[src/rtl/spi_flash_pkg.sv]
// Shared state encoding, opcodes and frame field widths for the SPI NOR flash read controller.
package spi_flash_pkg;

  typedef enum logic [2:0] {
    ST_IDLE  = 3'd0,
    ST_CMD   = 3'd1,
    ST_ADDR  = 3'd2,
    ST_DUMMY = 3'd3,
    ST_DATA  = 3'd4,
    ST_GAP   = 3'd5
  } state_e;

  localparam logic [7:0] CMD_READ      = 8'h03;
  localparam logic [7:0] CMD_FAST_READ = 8'h0B;

  localparam int CMD_BITS   = 8;
  localparam int ADDR_BITS  = 24;
  localparam int DUMMY_BITS = 8;
  localparam int DATA_BITS  = 16;

  // Word address to flash byte address: 16-bit words live at even byte offsets.
  function automatic logic [ADDR_BITS-1:0] byte_addr(input logic [15:0] word_addr);
    return {7'b0, word_addr, 1'b0};
  endfunction

  function automatic logic [5:0] last_bit(input state_e st);
    logic [5:0] result;
    case (st)
      ST_CMD:   result = 6'(CMD_BITS - 1);
      ST_ADDR:  result = 6'(ADDR_BITS - 1);
      ST_DUMMY: result = 6'(DUMMY_BITS - 1);
      default:  result = 6'(DATA_BITS - 1);
    endcase
    return result;
  endfunction

endpackage

[src/rtl/spi_flash_ctrl_clk_div.sv]
// SCLK generator for spi_flash_ctrl: SCLK_HALF-cycle half periods, low phase first,
// with single-cycle strobes on the clk edge that raises or lowers sclk.
module spi_clk_div #(
  parameter int unsigned SCLK_HALF = 2
) (
  input  logic clk_in,
  input  logic reset_in,
  input  logic run_in,
  output logic sclk_out,
  output logic rise_out,
  output logic fall_out
);

  localparam int unsigned CW = (SCLK_HALF > 1) ? $clog2(SCLK_HALF) : 1;
  localparam logic [CW-1:0] CNT_LAST = CW'(SCLK_HALF - 1);

  logic [CW-1:0] cnt_q, cnt_d;
  logic          phase_q, phase_d;
  logic          half_done;

  assign half_done = run_in && (cnt_q == CNT_LAST);
  assign rise_out  = half_done && !phase_q;
  assign fall_out  = half_done && phase_q;
  assign sclk_out  = phase_q;

  // Held at the start of a low phase while idle so the first bit begins cleanly.
  always_comb begin
    cnt_d   = cnt_q;
    phase_d = phase_q;
    if (!run_in) begin
      cnt_d   = '0;
      phase_d = 1'b0;
    end else if (half_done) begin
      cnt_d   = '0;
      phase_d = !phase_q;
    end else begin
      cnt_d = cnt_q + CW'(1);
    end
  end

  always_ff @(posedge clk_in or negedge reset_in) begin
    if (!reset_in) begin
      cnt_q   <= '0;
      phase_q <= 1'b0;
    end else begin
      cnt_q   <= cnt_d;
      phase_q <= phase_d;
    end
  end

endmodule

[src/rtl/spi_flash_ctrl.sv]
// Read-only SPI NOR flash controller (mode 0): one READ frame per word request.
// Define SPI_FLASH_FAST_READ_EN to use FAST READ (0x0B) with 8 dummy clocks.
module spi_flash_ctrl #(
  parameter int unsigned SCLK_HALF = 2,
  parameter int unsigned CS_GAP    = 4
) (
  input  logic        clk_in,
  input  logic        reset_in,
  output logic        sclk_out,
  output logic        cs_out,
  output logic        mosi_out,
  input  logic        miso_in,
  input  logic [15:0] addr_in,
  input  logic        addr_valid_in,
  output logic [15:0] data_out,
  output logic        data_valid_out,
  output logic        busy_out
);

  import spi_flash_pkg::*;

`ifdef SPI_FLASH_FAST_READ_EN
  localparam logic [7:0] CMD_OPCODE = CMD_FAST_READ;
  localparam state_e     AFTER_ADDR = ST_DUMMY;
`else
  localparam logic [7:0] CMD_OPCODE = CMD_READ;
  localparam state_e     AFTER_ADDR = ST_DATA;
`endif

  localparam int unsigned   GW       = (CS_GAP > 1) ? $clog2(CS_GAP) : 1;
  localparam logic [GW-1:0] GAP_LAST = GW'(CS_GAP - 1);
  localparam int            TX_BITS  = CMD_BITS + ADDR_BITS;

  state_e               state_q, state_d;
  logic [5:0]           bit_cnt_q, bit_cnt_d;
  logic [GW-1:0]        gap_cnt_q, gap_cnt_d;
  logic [TX_BITS-1:0]   tx_q, tx_d;
  logic [DATA_BITS-1:0] rx_q, rx_d;
  logic [DATA_BITS-1:0] data_q, data_d;
  logic                 cs_q, cs_d;
  logic                 busy_q, busy_d;
  logic                 valid_q, valid_d;
  logic                 sclk_rise, sclk_fall;

  spi_clk_div #(
    .SCLK_HALF(SCLK_HALF)
  ) u_clk_div (
    .clk_in  (clk_in),
    .reset_in(reset_in),
    .run_in  (!cs_q),
    .sclk_out(sclk_out),
    .rise_out(sclk_rise),
    .fall_out(sclk_fall)
  );

  // MOSI is the MSB of the outgoing shift register; zeros shifted in behind
  // the address keep it low through the dummy and data phases.
  always_comb begin
    state_d   = state_q;
    bit_cnt_d = bit_cnt_q;
    gap_cnt_d = gap_cnt_q;
    tx_d      = tx_q;
    rx_d      = rx_q;
    data_d    = data_q;
    cs_d      = cs_q;
    busy_d    = busy_q;
    valid_d   = 1'b0;

    case (state_q)
      ST_IDLE: begin
        if (addr_valid_in) begin
          state_d   = ST_CMD;
          bit_cnt_d = '0;
          tx_d      = {CMD_OPCODE, byte_addr(addr_in)};
          cs_d      = 1'b0;
          busy_d    = 1'b1;
        end
      end

      ST_CMD, ST_ADDR, ST_DUMMY, ST_DATA: begin
        if (sclk_rise && (state_q == ST_DATA)) begin
          rx_d = {rx_q[DATA_BITS-2:0], miso_in};
        end
        if (sclk_fall) begin
          tx_d      = {tx_q[TX_BITS-2:0], 1'b0};
          bit_cnt_d = bit_cnt_q + 6'd1;
          if (bit_cnt_q == last_bit(state_q)) begin
            bit_cnt_d = '0;
            case (state_q)
              ST_CMD:   state_d = ST_ADDR;
              ST_ADDR:  state_d = AFTER_ADDR;
              ST_DUMMY: state_d = ST_DATA;
              default: begin
                state_d   = ST_GAP;
                cs_d      = 1'b1;
                data_d    = rx_q;
                valid_d   = 1'b1;
                gap_cnt_d = '0;
              end
            endcase
          end
        end
      end

      ST_GAP: begin
        if (gap_cnt_q == GAP_LAST) begin
          state_d = ST_IDLE;
          busy_d  = 1'b0;
        end else begin
          gap_cnt_d = gap_cnt_q + GW'(1);
        end
      end

      default: begin
        state_d = ST_IDLE;
        cs_d    = 1'b1;
        busy_d  = 1'b0;
        tx_d    = '0;
      end
    endcase
  end

  always_ff @(posedge clk_in or negedge reset_in) begin
    if (!reset_in) begin
      state_q   <= ST_IDLE;
      bit_cnt_q <= '0;
      gap_cnt_q <= '0;
      tx_q      <= '0;
      rx_q      <= '0;
      data_q    <= '0;
      cs_q      <= 1'b1;
      busy_q    <= 1'b0;
      valid_q   <= 1'b0;
    end else begin
      state_q   <= state_d;
      bit_cnt_q <= bit_cnt_d;
      gap_cnt_q <= gap_cnt_d;
      tx_q      <= tx_d;
      rx_q      <= rx_d;
      data_q    <= data_d;
      cs_q      <= cs_d;
      busy_q    <= busy_d;
      valid_q   <= valid_d;
    end
  end

  assign cs_out         = cs_q;
  assign mosi_out       = tx_q[TX_BITS-1];
  assign data_out       = data_q;
  assign data_valid_out = valid_q;
  assign busy_out       = busy_q;

endmodule

[config.mk]
export PLATFORM = ihp-sg13g2
export DESIGN_NAME = spi_flash_ctrl
export DESIGN_NICKNAME = d
export VERILOG_FILES = /design/src/rtl/spi_flash_pkg.sv /design/src/rtl/spi_flash_ctrl_clk_div.sv /design/src/rtl/spi_flash_ctrl.sv
export SDC_FILE = /design/constraint.sdc
export NUM_CORES = 1
export LEC_CHECK = 0
export BUFFER_PORTS_ARGS = -buffer_cell sg13g2_buf_2
export CAP_MARGIN = 15
export CORE_MARGIN = 20
export CORE_UTILIZATION = 45
export CTS_BUF_LIST = sg13g2_buf_8
export DETAILED_ROUTE_END_ITERATION = 12
export GPL_TIMING_DRIVEN = 0
export PLACE_DENSITY_LB_ADDON = 0.05
export SETUP_SLACK_MARGIN = 0.15
export SLEW_MARGIN = 10
export SYNTH_ARGS = -nofsm -noshare
export SYNTH_HDL_FRONTEND = slang
export SYNTH_SLANG_ARGS = --single-unit
export TNS_END_PERCENT = 30
[constraint.sdc]
create_clock -name clk_in -period 1.17 [get_ports clk_in]
set_clock_uncertainty 0.05 [all_clocks]
set_input_delay 0.0585 -clock clk_in [delete_from_list [all_inputs] [get_ports clk_in]]
set_output_delay 0.0585 -clock clk_in [all_outputs]
set_load 0.02 [all_outputs]
[ihp-sg13g2_excerpts/config.mk]
# Excerpt of ihp-sg13g2/config.mk
# A value set with ?= is a default, which the design's own settings replace.
export DONT_USE_CELLS += \
sg13g2_lgcp_1 \
sg13g2_sighold \
sg13g2_slgcp_1 \
sg13g2_dfrbp_2
export CORE_MARGIN ?= 17.5
export PLACE_DENSITY ?= 0.65
export MIN_ROUTING_LAYER    ?= Metal2
export MAX_ROUTING_LAYER    ?= Metal5
[ihp-sg13g2_excerpts/tech.lef]
# Excerpt of ihp-sg13g2/lef/sg13g2_tech.lef
LAYER Metal1
  TYPE ROUTING ;
  DIRECTION HORIZONTAL ;
  PITCH 0.42 ;
  WIDTH 0.16 ;
END Metal1
LAYER Metal2
  TYPE ROUTING ;
  DIRECTION VERTICAL ;
  PITCH 0.48 ;
  WIDTH 0.20 ;
END Metal2
LAYER Metal3
  TYPE ROUTING ;
  DIRECTION HORIZONTAL ;
  PITCH 0.42 ;
  WIDTH 0.20 ;
END Metal3
LAYER Metal4
  TYPE ROUTING ;
  DIRECTION VERTICAL ;
  PITCH 0.48 ;
  WIDTH 0.20 ;
END Metal4
LAYER Metal5
  TYPE ROUTING ;
  DIRECTION HORIZONTAL ;
  PITCH 0.42 ;
  WIDTH 0.20 ;
END Metal5
# Excerpt of ihp-sg13g2/lef/sg13g2_stdcell.lef
SITE CoreSite
  CLASS CORE ;
  SIZE 0.48 BY 3.78 ;
END CoreSite
[ihp-sg13g2_excerpts/setRC.tcl]
# Excerpt of ihp-sg13g2/setRC.tcl
# Resistance in kohm and capacitance in pF, per um of wire. Final timing uses extracted values instead.
set_layer_rc -layer Metal2 -resistance 2.53519E-03 -capacitance 1.69121E-04
set_layer_rc -layer Metal3 -resistance 1.54329E-03 -capacitance 1.82832E-04
set_layer_rc -layer Metal4 -resistance 6.31424E-04 -capacitance 1.66454E-04
set_layer_rc -layer Metal5 -resistance 6.84051E-04 -capacitance 8.57431E-05
set_wire_rc -signal -resistance 2.07259E-03 -capacitance 1.73072E-04
set_wire_rc -clock -resistance 2.48603E-03 -capacitance 1.44812E-04
[ihp-sg13g2_excerpts/cells.lib]
/* An excerpt, not the whole library; the values are those that the flow read. It holds, for a
   selection of cell families, the type with the most instances after synthesis (run 1). It also
   covers part of the worst setup path after layout (run 1). Some of that path's arcs have their
   delay table, with only the index points near the path's slews and loads. Where several tables fit
   an arc's edges, the slowest sets its delay; tables that set no delay on this path are left out.
   The other tables are samples, cut to their first index points. Everything else is left out. */
/* ihp-sg13g2/lib/sg13g2_stdcell_typ_1p20V_25C.lib */
library (sg13g2_stdcell_typ_1p20V_25C) {
  delay_model : table_lookup;
  capacitive_load_unit (1,pf);
  leakage_power_unit : "1pW";
  time_unit : "1ns";
  voltage_unit : "1V";
  nom_temperature : 25;
  nom_voltage : 1.2;
  operating_conditions (sg13g2_stdcell_typ_1p20V_25C) {
    process : 1;
    temperature : 25;
    voltage : 1.2;
  }
  lu_table_template (TIMING_DELAY_7x7ds1) {
    variable_1 : input_net_transition;
    variable_2 : total_output_net_capacitance;
  }
  power_lut_template (passive_POWER_7x1ds1) {
    variable_1 : input_transition_time;
  }
  cell (sg13g2_a21o_1) {
    area : 12.7008;
    pin (X) {
      direction : "output";
      function : "((A1*A2)+B1)";
      timing () {
        related_pin : "B1";
        timing_sense : positive_unate;
        timing_type : combinational;
        when : "(A1 * !A2)";
        cell_fall (TIMING_DELAY_7x7ds1) {
          index_1 ("0.0186, 0.0966");
          index_2 ("0.001, 0.0234, 0.039");
          values ( \
            "0.0901402, 0.154753, 0.190701", \
            "0.12255, 0.187535, 0.223801" \
          );
        }
      }
    }
    pin (A1) {
      direction : "input";
      capacitance : 0.00271758;
      rise_capacitance : 0.00270998;
      fall_capacitance : 0.00272519;
    }
    pin (A2) {
      direction : "input";
      capacitance : 0.00280734;
      rise_capacitance : 0.00285139;
      fall_capacitance : 0.00276328;
    }
    pin (B1) {
      direction : "input";
      capacitance : 0.00263163;
      rise_capacitance : 0.00269596;
      fall_capacitance : 0.00256731;
    }
  }
  cell (sg13g2_a21oi_1) {
    area : 9.072;
    cell_leakage_power : 114.477;
    pin (Y) {
      direction : "output";
      function : "!((A1*A2)+B1)";
    }
    pin (A1) {
      direction : "input";
      capacitance : 0.00301392;
      rise_capacitance : 0.00298592;
      fall_capacitance : 0.00304192;
    }
    pin (A2) {
      direction : "input";
      capacitance : 0.00304949;
      rise_capacitance : 0.00309582;
      fall_capacitance : 0.00300316;
    }
    pin (B1) {
      direction : "input";
      capacitance : 0.00287829;
      rise_capacitance : 0.0029488;
      fall_capacitance : 0.00280779;
    }
  }
  cell (sg13g2_and3_1) {
    area : 12.7008;
    pin (X) {
      direction : "output";
      function : "(A*B*C)";
      timing () {
        related_pin : "C";
        timing_sense : positive_unate;
        timing_type : combinational;
        cell_rise (TIMING_DELAY_7x7ds1) {
          index_1 ("0.0186, 0.0966");
          index_2 ("0.001, 0.0234");
          values ( \
            "0.102966, 0.178324", \
            "0.132, 0.208011" \
          );
        }
      }
    }
    pin (A) {
      direction : "input";
      capacitance : 0.00253572;
      rise_capacitance : 0.0025286;
      fall_capacitance : 0.00254283;
    }
    pin (B) {
      direction : "input";
      capacitance : 0.00251441;
      rise_capacitance : 0.00255653;
      fall_capacitance : 0.00247229;
    }
    pin (C) {
      direction : "input";
      capacitance : 0.00252248;
      rise_capacitance : 0.00257661;
      fall_capacitance : 0.00246835;
    }
  }
  cell (sg13g2_buf_8) {
    area : 23.5872;
    pin (X) {
      direction : "output";
      function : "A";
      timing () {
        related_pin : "A";
        timing_sense : positive_unate;
        timing_type : combinational;
        cell_rise (TIMING_DELAY_7x7ds1) {
          index_1 ("0.0186, 0.0966");
          index_2 ("0.001, 0.1872");
          values ( \
            "0.0558704, 0.128711", \
            "0.0936785, 0.167695" \
          );
        }
      }
    }
    pin (A) {
      direction : "input";
      capacitance : 0.00856578;
      rise_capacitance : 0.00870885;
      fall_capacitance : 0.00842272;
    }
  }
  cell (sg13g2_dfrbpq_1) {
    area : 48.9888;
    cell_leakage_power : 510.516;
    pin (Q) {
      direction : "output";
      function : "IQ";
    }
    pin (CLK) {
      direction : "input";
      capacitance : 0.00276968;
      rise_capacitance : 0.00296935;
      fall_capacitance : 0.00253673;
      internal_power () {
        rise_power (passive_POWER_7x1ds1) {
          index_1 ("0.0186, 0.0966, 0.174");
          values ( \
            "0.0110468, 0.0106605, 0.0106869" \
          );
        }
      }
    }
    pin (D) {
      direction : "input";
      capacitance : 0.00141962;
      rise_capacitance : 0.00140953;
      fall_capacitance : 0.00142972;
    }
    pin (RESET_B) {
      direction : "input";
      capacitance : 0.00508666;
      rise_capacitance : 0.00509659;
      fall_capacitance : 0.00507838;
    }
    ff (IQ,IQN) {
      clear : "RESET_B'";
      clocked_on : "CLK";
      next_state : "D";
    }
  }
  cell (sg13g2_dfrbpq_2) {
    area : 50.8032;
    pin (Q) {
      direction : "output";
      function : "IQ";
      timing () {
        related_pin : "CLK";
        timing_sense : non_unate;
        timing_type : rising_edge;
        cell_rise (TIMING_DELAY_7x7ds1) {
          index_1 ("0.0186, 0.0966, 0.174");
          index_2 ("0.001, 0.0468");
          values ( \
            "0.167479, 0.239245", \
            "0.205028, 0.276785", \
            "0.230715, 0.302456" \
          );
        }
      }
    }
    pin (CLK) {
      direction : "input";
      capacitance : 0.00277906;
      rise_capacitance : 0.00297907;
      fall_capacitance : 0.00254571;
    }
    pin (D) {
      direction : "input";
      capacitance : 0.00142328;
      rise_capacitance : 0.00141333;
      fall_capacitance : 0.00143324;
    }
    pin (RESET_B) {
      direction : "input";
      capacitance : 0.00513072;
      rise_capacitance : 0.00514108;
      fall_capacitance : 0.00512209;
    }
    ff (IQ,IQN) {
      clear : "RESET_B'";
      clocked_on : "CLK";
      next_state : "D";
    }
  }
  cell (sg13g2_mux2_1) {
    area : 18.144;
    cell_leakage_power : 246.339;
    pin (X) {
      direction : "output";
      function : "(!S*A0)+(S*A1)";
      timing () {
        related_pin : "S";
        timing_sense : negative_unate;
        timing_type : combinational;
        when : "(A0 * !A1)";
        cell_fall (TIMING_DELAY_7x7ds1) {
          index_1 ("0.0186, 0.0966");
          index_2 ("0.001, 0.0234, 0.039");
          values ( \
            "0.138607, 0.204684, 0.240811", \
            "0.171992, 0.237997, 0.274246" \
          );
        }
      }
    }
    pin (A0) {
      direction : "input";
      capacitance : 0.00278055;
      rise_capacitance : 0.00282301;
      fall_capacitance : 0.00273808;
    }
    pin (A1) {
      direction : "input";
      capacitance : 0.00288461;
      rise_capacitance : 0.0029269;
      fall_capacitance : 0.00284232;
    }
    pin (S) {
      direction : "input";
      capacitance : 0.00505031;
      rise_capacitance : 0.00509659;
      fall_capacitance : 0.00500403;
    }
  }
  cell (sg13g2_nor2_1) {
    area : 7.2576;
    cell_leakage_power : 82.9235;
    pin (Y) {
      direction : "output";
      function : "!(A+B)";
    }
    pin (A) {
      direction : "input";
      capacitance : 0.00304068;
      rise_capacitance : 0.00301218;
      fall_capacitance : 0.00306918;
    }
    pin (B) {
      direction : "input";
      capacitance : 0.00291906;
      rise_capacitance : 0.00299277;
      fall_capacitance : 0.00284534;
    }
  }
  cell (sg13g2_o21ai_1) {
    area : 9.072;
    pin (Y) {
      direction : "output";
      function : "!((A1+A2)*B1)";
      timing () {
        related_pin : "B1";
        timing_sense : negative_unate;
        timing_type : combinational;
        when : "(!A1 * A2)";
        cell_rise (TIMING_DELAY_7x7ds1) {
          index_1 ("0.0186, 0.0966");
          index_2 ("0.001, 0.0234");
          values ( \
            "0.0262113, 0.103863", \
            "0.049992, 0.147256" \
          );
        }
      }
    }
    pin (A1) {
      direction : "input";
      capacitance : 0.00337155;
      rise_capacitance : 0.00346418;
      fall_capacitance : 0.00327892;
    }
    pin (A2) {
      direction : "input";
      capacitance : 0.0033406;
      rise_capacitance : 0.00352754;
      fall_capacitance : 0.00315366;
    }
    pin (B1) {
      direction : "input";
      capacitance : 0.00320963;
      rise_capacitance : 0.00329962;
      fall_capacitance : 0.00311964;
    }
  }
}
[Use of the excerpt's cells after synthesis (run 1)]
Cells by type
  dfrbpq_1: number 79, total area 3870.1 sq um
  mux2_1: number 63, total area 1143.1 sq um
  nor2_1: number 43, total area 312.1 sq um
  a21oi_1: number 35, total area 317.5 sq um
  o21ai_1: number 26, total area 235.9 sq um
  buf_8: number 4, total area 94.3 sq um
  a21o_1: number 3, total area 38.1 sq um
  and3_1: number 3, total area 38.1 sq um
  types not in the excerpt (20): number 105, total area 899.9 sq um
  total: number 361, total area 6949.2 sq um

[Cell delays on the worst setup path of the routed design (run 1)]
Loads are pin plus wire capacitance. Wire resistance can move a delay away from a plain table lookup.
Start of the path
  path kind: reg2reg
  launch clock arrival: 0.2228 ns
Arcs
  dfrbpq_2: timing arc CLK to Q, edge in and out rise to rise, input wire delay 0.0000 ns, slew at the input 0.0287 ns, fanout 5, output load 0.0218 pF, arc delay 0.2048 ns, arrival at the output 0.4276 ns
  and3_1: timing arc C to X, edge in and out rise to rise, input wire delay 0.0003 ns, slew at the input 0.0563 ns, fanout 1, output load 0.0048 pF, arc delay 0.1297 ns, arrival at the output 0.5577 ns
  buf_4: timing arc A to X, edge in and out rise to rise, input wire delay 0.0000 ns, slew at the input 0.0385 ns, fanout 7, output load 0.0368 pF, arc delay 0.1106 ns, arrival at the output 0.6684 ns
  a221oi_1: timing arc A1 to Y, edge in and out rise to fall, input wire delay 0.0004 ns, slew at the input 0.0521 ns, fanout 1, output load 0.0066 pF, arc delay 0.0923 ns, arrival at the output 0.7610 ns
  a21o_1: timing arc B1 to X, edge in and out fall to fall, input wire delay 0.0001 ns, slew at the input 0.0876 ns, fanout 1, output load 0.0069 pF, arc delay 0.1358 ns, arrival at the output 0.8969 ns
  o21ai_1: timing arc B1 to Y, edge in and out fall to rise, input wire delay 0.0001 ns, slew at the input 0.0381 ns, fanout 1, output load 0.0103 pF, arc delay 0.0663 ns, arrival at the output 0.9632 ns
  buf_4: timing arc A to X, edge in and out rise to rise, input wire delay 0.0002 ns, slew at the input 0.1566 ns, fanout 4, output load 0.0410 pF, arc delay 0.1690 ns, arrival at the output 1.1324 ns
  buf_8: timing arc A to X, edge in and out rise to rise, input wire delay 0.0009 ns, slew at the input 0.0599 ns, fanout 3, output load 0.0358 pF, arc delay 0.0895 ns, arrival at the output 1.2227 ns
  buf_16: timing arc A to X, edge in and out rise to rise, input wire delay 0.0005 ns, slew at the input 0.0319 ns, fanout 8, output load 0.0604 pF, arc delay 0.0739 ns, arrival at the output 1.2972 ns
  mux2_1: timing arc S to X, edge in and out rise to fall, input wire delay 0.0009 ns, slew at the input 0.0286 ns, fanout 1, output load 0.0038 pF, arc delay 0.1513 ns, arrival at the output 1.4494 ns
At the end point
  arrival: 1.4494 ns
  required time: 1.2269 ns
  setup slack: -0.2225 ns

==> flow_metrics.py, run 1 <==
metrics = {
    "power": {
        "p_total_uw": 9820,
        "ir_drop_v": 0.0180,
        "p_per_area_nw_per_um2": 1100,
        "leakagePower_uw": 0.445,
    },
    "clocking": {
        "clockBufferDepth": 2,
        "worstSkewPairLatency_ps": 220,
        "cts_tree": "done",
        "htree_levels": 4,
        "clock_sinks": 79,
        "cts_root_buf": "buf_8",
        "clkSlewWorstSetupHoldPaths_ps": 30,
        "numCtsBuffers": 17,
    },
    "finish": {
        "regArea_sq_um": 3880,
        "n_fill_cell": 775,
        "layout-drive-gt1-share_pct": 25.0,
        "final_cells": 496,
        "syn2layout_area_growth_pct": 28.6,
        "fin_nets": 504,
        "multi_input_area_sq_um": 2780,
        "insertedDiodeCount": 0,
        "final_area_sq_um": 8940,
    },
    "critical_path": {
        "worst-r2r-cell-count": 9,
        "cp.required_ps": 1230,
        "critPathCaptureType": "flip-flop",
        "worstSetupStartpointType": "flip-flop",
        "crit_end": "tx_q[8]$_DFFE_PN0P_",
        "critPathKind": "flip-flop to flip-flop",
        "cp-startpoint": "u_clk_div.sclk_out$_DFFE_PN0P_",
        "rrSetupSlack_ps": -220,
        "r2r_end": "tx_q[8]$_DFFE_PN0P_",
        "worstPathArrival_ps": 1450,
        "cp_max_fo": 8,
        "rr_startpoint": "u_clk_div.sclk_out$_DFFE_PN0P_",
    },
    "floorplan": {
        "row_count": 32,
        "well_tap_count": 0,
        "die_area_sq_um": 27000,
        "start_util_pct": 46.4,
        "num_io_pins": 41,
        "die_y_um": 164,
        "die_x_um": 164,
        "design.core.area_sq_um": 15000,
    },
    "logic_synthesis": {
        "ys_warn_count": 1,
        "ys_types": 28,
        "yosysMostFrequentCell": "dfrbpq_1",
        "synth_area_leaders": "dfrbpq_1 (56%), mux2_1 (16%), a21oi_1 (4.6%)",
        "yosysTopAreaCell": "dfrbpq_1",
        "synth_nets": 381,
        "avgSynthCellArea_sq_um": 19.2,
        "netlist_instances": 361,
        "yosysSeqAreaShare_pct": 55.7,
        "synth_top_area_share_pct": 55.7,
        "ys_ff_latch": 79,
        "syn_area_sq_um": 6950,
        "synthFlopType": "dfrbpq_1",
        "synthTopCellsByCount": "dfrbpq_1 (79), mux2_1 (63), nor2_1 (43), a21oi_1 (35), o21ai_1 (26)",
    },
    "min_path": {
        "min_path_type": "primary input to flip-flop",
        "hold_start": "addr_valid_in",
    },
    "timing": {
        "hold_viol": 0,
        "tightest_slew_ps": 270,
        "relSlewSlack_pct": 89.2,
        "slew_viol_final": 0,
        "drv_fanout": 1,
        "finalSetupViolCount": 72,
        "max_freq_mhz": 718,
        "period_minus_slack_ps": 1390,
        "rsz0062_at_grt": "true",
        "min_period_over_period_pct": 119,
        "fin_hold_ws_ps": 73.4,
        "setup_slack_ps": -223,
    },
    "route": {
        "drc": 0,
        "wl_metal4_um": 408,
        "viasPerCell": 6.02,
        "wl_metal2_mm": 6.51,
        "ant_nets": 0,
        "wl_mm": 12.6,
        "dr_total_vias": 2988,
        "wl_per_cell_um": 25.3,
        "drt-pass1-iter-count": 4,
        "drt_iter0_drc": 123,
        "metal3_length_mm": 5.63,
    },
    "global_route": {
        "grt_util_metal2_pct": 16.5,
        "use_metal4_pct": 0.153,
        "grt_use_total_pct": 6.58,
        "grt_max_degree": 17,
        "antenna_found_initial": 0,
        "grt_pass1_wl_mm": 20.0,
        "use_metal3_pct": 10.4,
        "grt_busiest_layer": "Metal2",
        "grt-ovfl-total": 0,
        "grt_pass1_vias": 3104,
    },
    "run": {
        "cap_violations": 0,
    },
    "placed_design": {
        "preCtsSetupSlack_ps": -653,
        "io_buffers": 40,
        "dp_cells": 433,
        "dp_hpwl_mm": 8.52,
        "gp_congestion": 0.489,
        "dpl_cell_area_sq_um": 7560,
    },
    "outcome": {
        "violations": "max-fanout violations, negative setup slack",
        "status": "complete, but fails checks",
    },
}
per-stage QoR:
stage	utilization (%)	TNS [ps]
finish	59.7	-9330
global route	59.7	-14210
CTS	58.3	-7670
detailed placement	50.5	-29920
global placement	48.9	-27240
floorplan	-	-883
report_power, final:
group | total [uW] | switching (uW) | internal [uW]
clock | 1840 | 751 | 1090
combinational | 3330 | 1330 | 2000
sequential | 4640 | 230 | 4410
final cells by class:
type / instances / area share [%]
Buffer: 22 / 3.94
Clock buffer: 17 / 4.49
Clock inverter: 14 / 0.852
Inverter: 24 / 1.46
Multi-Input combinational cell: 236 / 31.1
Sequential cell: 79 / 43.4
Timing Repair Buffer: 104 / 14.8
routing by layer:
layer,vias up,part of all wire [%]
Metal2,1357,52
Metal1,1559,-
Metal5,-,0
Metal4,0,3.3
Metal3,72,45
critical path, cell delays in order (launching register included):
cell	delay [ps]
dfrbpq_2	200
and3_1	130
buf_4	110
a221oi_1	90
a21o_1	140
o21ai_1	70
buf_4	170
buf_8	90
buf_16	70
mux2_1	150
worst min path at each step:
stage                                to  slack [ps]  depth (start not counted)
2_1_floorplan       tx_q[1]$_DFFE_PN0P_         100                          2
3_3_place_gp        tx_q[1]$_DFFE_PN0P_         200                          3
3_5_place_dp        tx_q[1]$_DFFE_PN0P_         200                          3
4_1_cts        bit_cnt_q[2]$_DFFE_PN0P_          60                          4
5_1_grt        bit_cnt_q[2]$_DFFE_PN0P_          90                          4
6_report       bit_cnt_q[2]$_DFFE_PN0P_          70                          4
registers in the layout, summed over array words and instances, names as in the netlist:
| name | count |
|---|---|
| bit_cnt_q | 6 |
| busy_out | 1 |
| cs_out | 1 |
| data_out | 16 |
| data_valid_out | 1 |
| gap_cnt_q | 2 |
| rx_q | 16 |
| state_q | 3 |
| tx_q | 31 |
| u_clk_div.cnt_q | 1 |
| u_clk_div.sclk_out | 1 |
cells in the final DEF (no fill, tap or decap), types with 4 or more instances in the layout:
cell and instances:
nor2_1 41, o21ai_1 26, buf_1 39, mux2_1 63, nand2b_1 4, or2_1 4
buf_8 35, dfrbpq_2 5, buf_2 53, nor4_2 5, buf_16 8, dfrbpq_1 74
and2_1 4, nand2_1 19, inv_1 38, nor3_1 5, a21oi_1 33, buf_4 6
what timing repair did:
| item | in CTS | in global routing |
|---|---|---|
| endpoints found under the setup margin | 77 | 77 |
| setup buffers | 23 | 7 |
| pin swaps | 12 | 9 |
| hold buffers | 2 | 0 |
| hold endpoints to repair | 2 | 0 |
| gates resized for setup | 72 | 17 |
kinds of logic (layout without fill, tap and decap cells):
family,count (synthesis),in the layout,synth area share [%]
DFF,79,79,55.7
and+or+nand+nor,103,103,12.6
xor gates and xnor gates,3,3,0.627
muxes,63,63,16.4
buffers and inverters,46,181,5.51
AOI/OAI and AO/OA,67,67,9.14
Note: power is estimated with default switching activity, not from simulation.
==> run 2: changes to the inputs <==
Settings changed: CORE_UTILIZATION 45 to 54.
==> flow_metrics.py, run 2 (synthesis results as in run 1) <==
metrics = {
    "critical_path": {
        "worstSetupStartpointType": "flip-flop",
        "slowest_stage": "dfrbpq_2",
        "cp_max_fo": 5,
        "critPathKind": "flip-flop to flip-flop",
        "path_cells": "buf_8 -> buf_16 -> nor2_2 -> a221oi_1 -> a21o_1 -> o21ai_1 -> buf_4 -> buf_1 -> buf_1 -> mux2_1",
        "cp_common_cell": "buf_1",
        "slowest_delay_ps": 180,
        "cp.required_ps": 1230,
        "critPathCaptureType": "flip-flop",
        "worstPathArrival_ps": 1420,
    },
    "clocking": {
        "cts_root_buf": "buf_8",
        "clockBufferDepth": 2,
        "numCtsBuffers": 17,
        "cts_tree": "done",
        "clkSlewWorstSetupHoldPaths_ps": 30,
        "htree_levels": 4,
        "clock_sinks": 79,
        "worstSkewPairLatency_ps": 220,
    },
    "timing": {
        "drv_fanout": 1,
        "tightest_slew_ps": 268,
        "hold_viol": 0,
        "fin_hold_ws_ps": 60.8,
        "setup_slack_ps": -195,
        "period_minus_slack_ps": 1370,
        "slew_viol_final": 0,
        "relSlewSlack_pct": 89.3,
        "finalSetupViolCount": 72,
        "rsz0062_at_grt": "true",
        "max_freq_mhz": 732,
        "min_period_over_period_pct": 117,
    },
    "route": {
        "drc": 0,
        "dr_total_vias": 3008,
        "wl_per_cell_um": 25.5,
        "wl_mm": 12.8,
        "viasPerCell": 6.02,
        "ant_nets": 0,
        "drt_iter0_drc": 236,
        "metal3_length_mm": 5.32,
        "drt-pass1-iter-count": 4,
        "wl_metal4_um": 470,
        "wl_metal2_mm": 6.96,
    },
    "placed_design": {
        "gp_congestion": 0.480,
        "io_buffers": 40,
        "dp_hpwl_mm": 8.62,
    },
    "floorplan": {
        "design.core.area_sq_um": 12400,
        "start_util_pct": 56.0,
        "row_count": 29,
        "die_x_um": 153,
        "well_tap_count": 0,
        "die_y_um": 153,
        "die_area_sq_um": 23500,
        "num_io_pins": 41,
    },
    "finish": {
        "final_cell_mix": "dfrbpq_1 (73), mux2_1 (63), buf_2 (53)",
        "insertedDiodeCount": 0,
        "layout-drive-gt1-share_pct": 25.4,
        "multi_input_area_sq_um": 2770,
        "largest_reg_flops": 31,
        "mostFrequentLayoutCell": "dfrbpq_1",
        "regArea_sq_um": 3880,
        "syn2layout_area_growth_pct": 29.9,
        "n_fill_cell": 521,
        "max_flop_register": "tx_q",
        "fin_nets": 508,
    },
    "power": {
        "leakagePower_uw": 0.293,
        "p_total_uw": 10000,
        "ir_drop_v": 0.0107,
        "p_per_area_nw_per_um2": 1110,
    },
    "global_route": {
        "grt_pass1_vias": 3101,
        "antenna_found_initial": 0,
        "grt_max_degree": 17,
        "grt-ovfl-total": 0,
        "grt_pass1_wl_mm": 20.2,
        "grt_use_total_pct": 7.47,
    },
    "min_path": {
        "min_path_type": "primary input to flip-flop",
    },
    "outcome": {
        "status": "complete, but fails checks",
        "violations": "max-fanout violations, negative setup slack",
    },
    "run": {
        "cap_violations": 0,
    },
}
[run 2: cell types whose count changed in the layout (fill, tap and decap cells not counted)]
cell      before  now
buf_1         39   43
and3_2         1    0
nor4_1         1    4
dfrbpq_1      74   73
dfrbpq_2       5    6
and3_1         2    3
buf_4          6    3
buf_16         8   10
nand2_2        2    9
nand2_1       19   12
nor2_2         3    2
nor2_1        41   42
nor4_2         5    2
buf_8         35   36
[run 2: final timing paths]
path	startpoint	to	slack [ps]	cells after the start
max in group asynchronous	reset_in	tx_q[23]$_DFFE_PN0P_	410	4
setup / recovery	state_q[1]$_DFFE_PN0P_	tx_q[14]$_DFFE_PN0P_	-200	10
min in group asynchronous	reset_in	u_clk_div.cnt_q$_DFF_PN0_	330	3
hold / removal	addr_valid_in	bit_cnt_q[2]$_DFFE_PN0P_	60	4
hold reg to reg	u_clk_div.cnt_q$_DFF_PN0_	u_clk_div.cnt_q$_DFF_PN0_	230	1
setup reg to reg	state_q[1]$_DFFE_PN0P_	tx_q[14]$_DFFE_PN0P_	-200	10
[run 2: area by class of cell]
| type | instances | share of cell area (%) |
|---|---|---|
| Clock buffer | 17 | 4.44 |
| Sequential cell | 79 | 43.0 |
| Clock inverter | 14 | 0.844 |
| Multi-Input combinational cell | 236 | 30.7 |
| Buffer | 22 | 4.20 |
| Inverter | 24 | 1.45 |
| Timing Repair Buffer | 108 | 15.4 |
[run 2: report_power, final]
part           internal (uW)  switching [uW]
clock network           1090             744
registers               4410             244
logic                   2150            1390
[run 2: repair_timing]
action / in CTS / in global routing
endpoints found under the setup margin: 77 / 77
pin swaps: 10 / 14
setup buffers: 25 / 9
cloned: 0 / 0
hold endpoints to repair: 2 / 0
hold buffers: 2 / 0
resized for setup: 67 / 27
[run 2: through the flow]
step / area, sq um / cells / setup TNS, ps / setup WS (ps) / util [%]
floorplan: 6960 / 361 / -883 / -42.0 / -
global placement: 7330 / 401 / -25140 / -279 / 59.0
detailed placement: 7560 / 433 / -29710 / -670 / 60.9
CTS: 8740 / 491 / -9310 / -195 / 70.4
global route: 9030 / 500 / -14450 / -295 / 72.7
finish: 9030 / 500 / -8990 / -195 / 72.7
[run 2: worst max-delay path, delay by kind of cell (launching register included)]
| kind | cells | cell delay [ps] |
|---|---|---|
| AOI/OAI and AO/OA | 3 | 270 |
| muxes | 1 | 160 |
| buffers and inverters | 5 | 470 |
| DFF | 1 | 180 |
| and+or+nand+nor | 1 | 110 |
[run 2: routing by layer]
layer / up-vias / share of wire, % / track usage (%)
Metal5: - / 0.055 / 0
Metal4: 2 / 3.7 / 0
Metal3: 82 / 42 / 11.3
Metal2: 1355 / 55 / 19.6
Metal1: 1569 / - / -
==> run 3: changes to the inputs <==
Settings changed: CORE_UTILIZATION 54 to 55.
Clock period 1.17 ns to 1.7 ns, I/O delays scaled along.
==> flow_metrics.py, run 3 (synthesis results as in run 1) <==
metrics = {
    "global_route": {
        "use_metal3_pct": 11.2,
        "grt_max_degree": 17,
        "grt_util_metal2_pct": 16.5,
        "grt-ovfl-total": 0,
        "grt_use_total_pct": 6.78,
        "grt_busiest_layer": "Metal2",
        "antenna_found_initial": 0,
        "grt_pass1_wl_mm": 18.3,
        "grt_pass1_vias": 2998,
        "use_metal4_pct": 0.0591,
    },
    "placed_design": {
        "dp_cells": 433,
        "preCtsSetupSlack_ps": -98.2,
        "gp_congestion": 0.508,
        "io_buffers": 40,
        "dp_hpwl_mm": 8.28,
    },
    "finish": {
        "final_cell_mix": "dfrbpq_1 (79), mux2_1 (63), buf_2 (56)",
        "syn2layout_area_growth_pct": 16.8,
        "n_fill_cell": 584,
        "layout-drive-gt1-share_pct": 19.0,
        "fin_nets": 484,
        "largest_reg_flops": 31,
        "insertedDiodeCount": 0,
        "mostFrequentLayoutCell": "dfrbpq_1",
        "max_flop_register": "tx_q",
        "final_cells": 463,
    },
    "route": {
        "drc": 0,
        "viasPerCell": 6.00,
        "drt-pass1-iter-count": 4,
        "ant_nets": 0,
        "drt_iter0_drc": 134,
        "wl_per_cell_um": 24.2,
        "dr_total_vias": 2779,
        "wl_mm": 11.2,
    },
    "floorplan": {
        "die_area_sq_um": 23200,
        "die_x_um": 152,
        "row_count": 29,
        "start_util_pct": 56.7,
        "num_io_pins": 41,
        "design.core.area_sq_um": 12300,
        "well_tap_count": 0,
        "die_y_um": 152,
    },
    "timing": {
        "drv_fanout": 1,
        "rsz0062_at_grt": "true",
        "tightest_slew_ps": 342,
        "relSlewSlack_pct": 86.4,
        "setup_slack_ps": 194,
        "hold_viol": 0,
        "min_period_over_period_pct": 88.6,
        "slew_viol_final": 0,
        "max_freq_mhz": 664,
        "fin_hold_ws_ps": 111,
        "finalSetupViolCount": 0,
        "period_minus_slack_ps": 1510,
    },
    "critical_path": {
        "r2r_end": "state_q[1]$_DFFE_PN0P_",
        "critPathKind": "flip-flop to flip-flop",
        "cp_max_fo": 8,
        "path_cells": "buf_4 -> buf_2 -> nor2_2 -> buf_8 -> buf_1 -> xnor2_1 -> nor4_1 -> nor3_1 -> mux2_1",
        "worst-r2r-cell-count": 9,
        "slowest_stage": "nor4_1",
        "cp.buffers_inverters": 4,
        "cp-startpoint": "state_q[1]$_DFFE_PN0P_",
        "rrSetupSlack_ps": 190,
        "cp.required_ps": 1750,
        "slowest_delay_ps": 290,
        "critPathTopFamily": "simple AND/OR/NAND/NOR gates",
        "worstSetupStartpointType": "flip-flop",
        "critPathCaptureType": "flip-flop",
        "rr_startpoint": "state_q[1]$_DFFE_PN0P_",
        "worstPathArrival_ps": 1560,
    },
    "min_path": {
        "hold_start": "addr_valid_in",
        "worstHoldEndpoint": "bit_cnt_q[2]$_DFFE_PN0P_",
        "min_path_type": "primary input to flip-flop",
        "hold_depth": 4,
    },
    "power": {
        "p_per_area_nw_per_um2": 744,
        "ir_drop_v": 0.0107,
        "leakagePower_uw": 0.313,
    },
    "clocking": {
        "clock_sinks": 79,
        "htree_levels": 4,
        "worstSkewPairLatency_ps": 220,
        "cts_root_buf": "buf_8",
        "numCtsBuffers": 17,
        "cts_tree": "done",
        "clkSlewWorstSetupHoldPaths_ps": 30,
        "clockBufferDepth": 2,
    },
    "run": {
        "cap_violations": 0,
    },
    "outcome": {
        "status": "complete, but fails checks",
        "violations": "max-fanout violations",
    },
}
[run 3: area by class of cell]
type | count | area, sq um | share of cell area (%)
plain buffers | 22 | 259 | 3.20
repair buffers | 84 | 748 | 9.21
inverters | 24 | 131 | 1.61
clock buffers | 17 | 401 | 4.94
flip-flops and latches | 79 | 3870 | 47.7
multi-input cells | 236 | 2700 | 33.3
clock inverters | 1 | 5.44 | 0.0671
[run 3: worst reg2reg max path, delay by kind of cell, from the launching register on]
family                    cells  stage delay [ps]
xor gates and xnor gates      1              100
buffers and inverters         4              350
DFF                           1              170
muxes                         1              160
and+or+nand+nor               3              560
[run 3: power by group]
| group | internal, uW | switching, uW |
|---|---|---|
| sequential | 3030 | 154 |
| clock | 728 | 464 |
| combinational | 891 | 770 |
[run 3: timing repair]
item | in CTS | in global routing
endpoints found under the setup margin | 43 | 44
endpoints found under the hold margin | 2 | 0
setup buffers | 6 | 4
hold buffers | 2 | 0
pin swaps | 3 | 1
resized for setup | 7 | 9
[run 3: metrics by stage]
step | setup TNS (ps) | util, % | cell area [sq um] | power [uW]
4_1_cts | 0 | 65.8 | 8060 | 6000
3_3_place_gp | 0 | 59.6 | 7310 | 4630
3_5_place_dp | -1130 | 61.5 | 7540 | 4730
5_1_grt | 0 | 66.2 | 8110 | 6330
6_report | 0 | 66.2 | 8110 | 6040
2_1_floorplan | 0 | - | 6950 | 4350
[run 3: metal layers]
layer	wire (um)	share of wire, %
Metal2	5860	52
Metal3	5060	45
Metal4	272	2.4
Metal5	0	0
[run 3: worst max path at each step]
stage	to	slack, ps	cells after the start
2_1_floorplan	tx_q[2]$_DFFE_PN0P_	380	8
3_3_place_gp	rx_q[13]$_DFFE_PN0P_	250	6
3_5_place_dp	rx_q[12]$_DFFE_PN0P_	-100	8
4_1_cts	data_out[14]$_DFFE_PN0P_	110	9
5_1_grt	tx_q[7]$_DFFE_PN0P_	100	9
6_report	state_q[1]$_DFFE_PN0P_	190	9
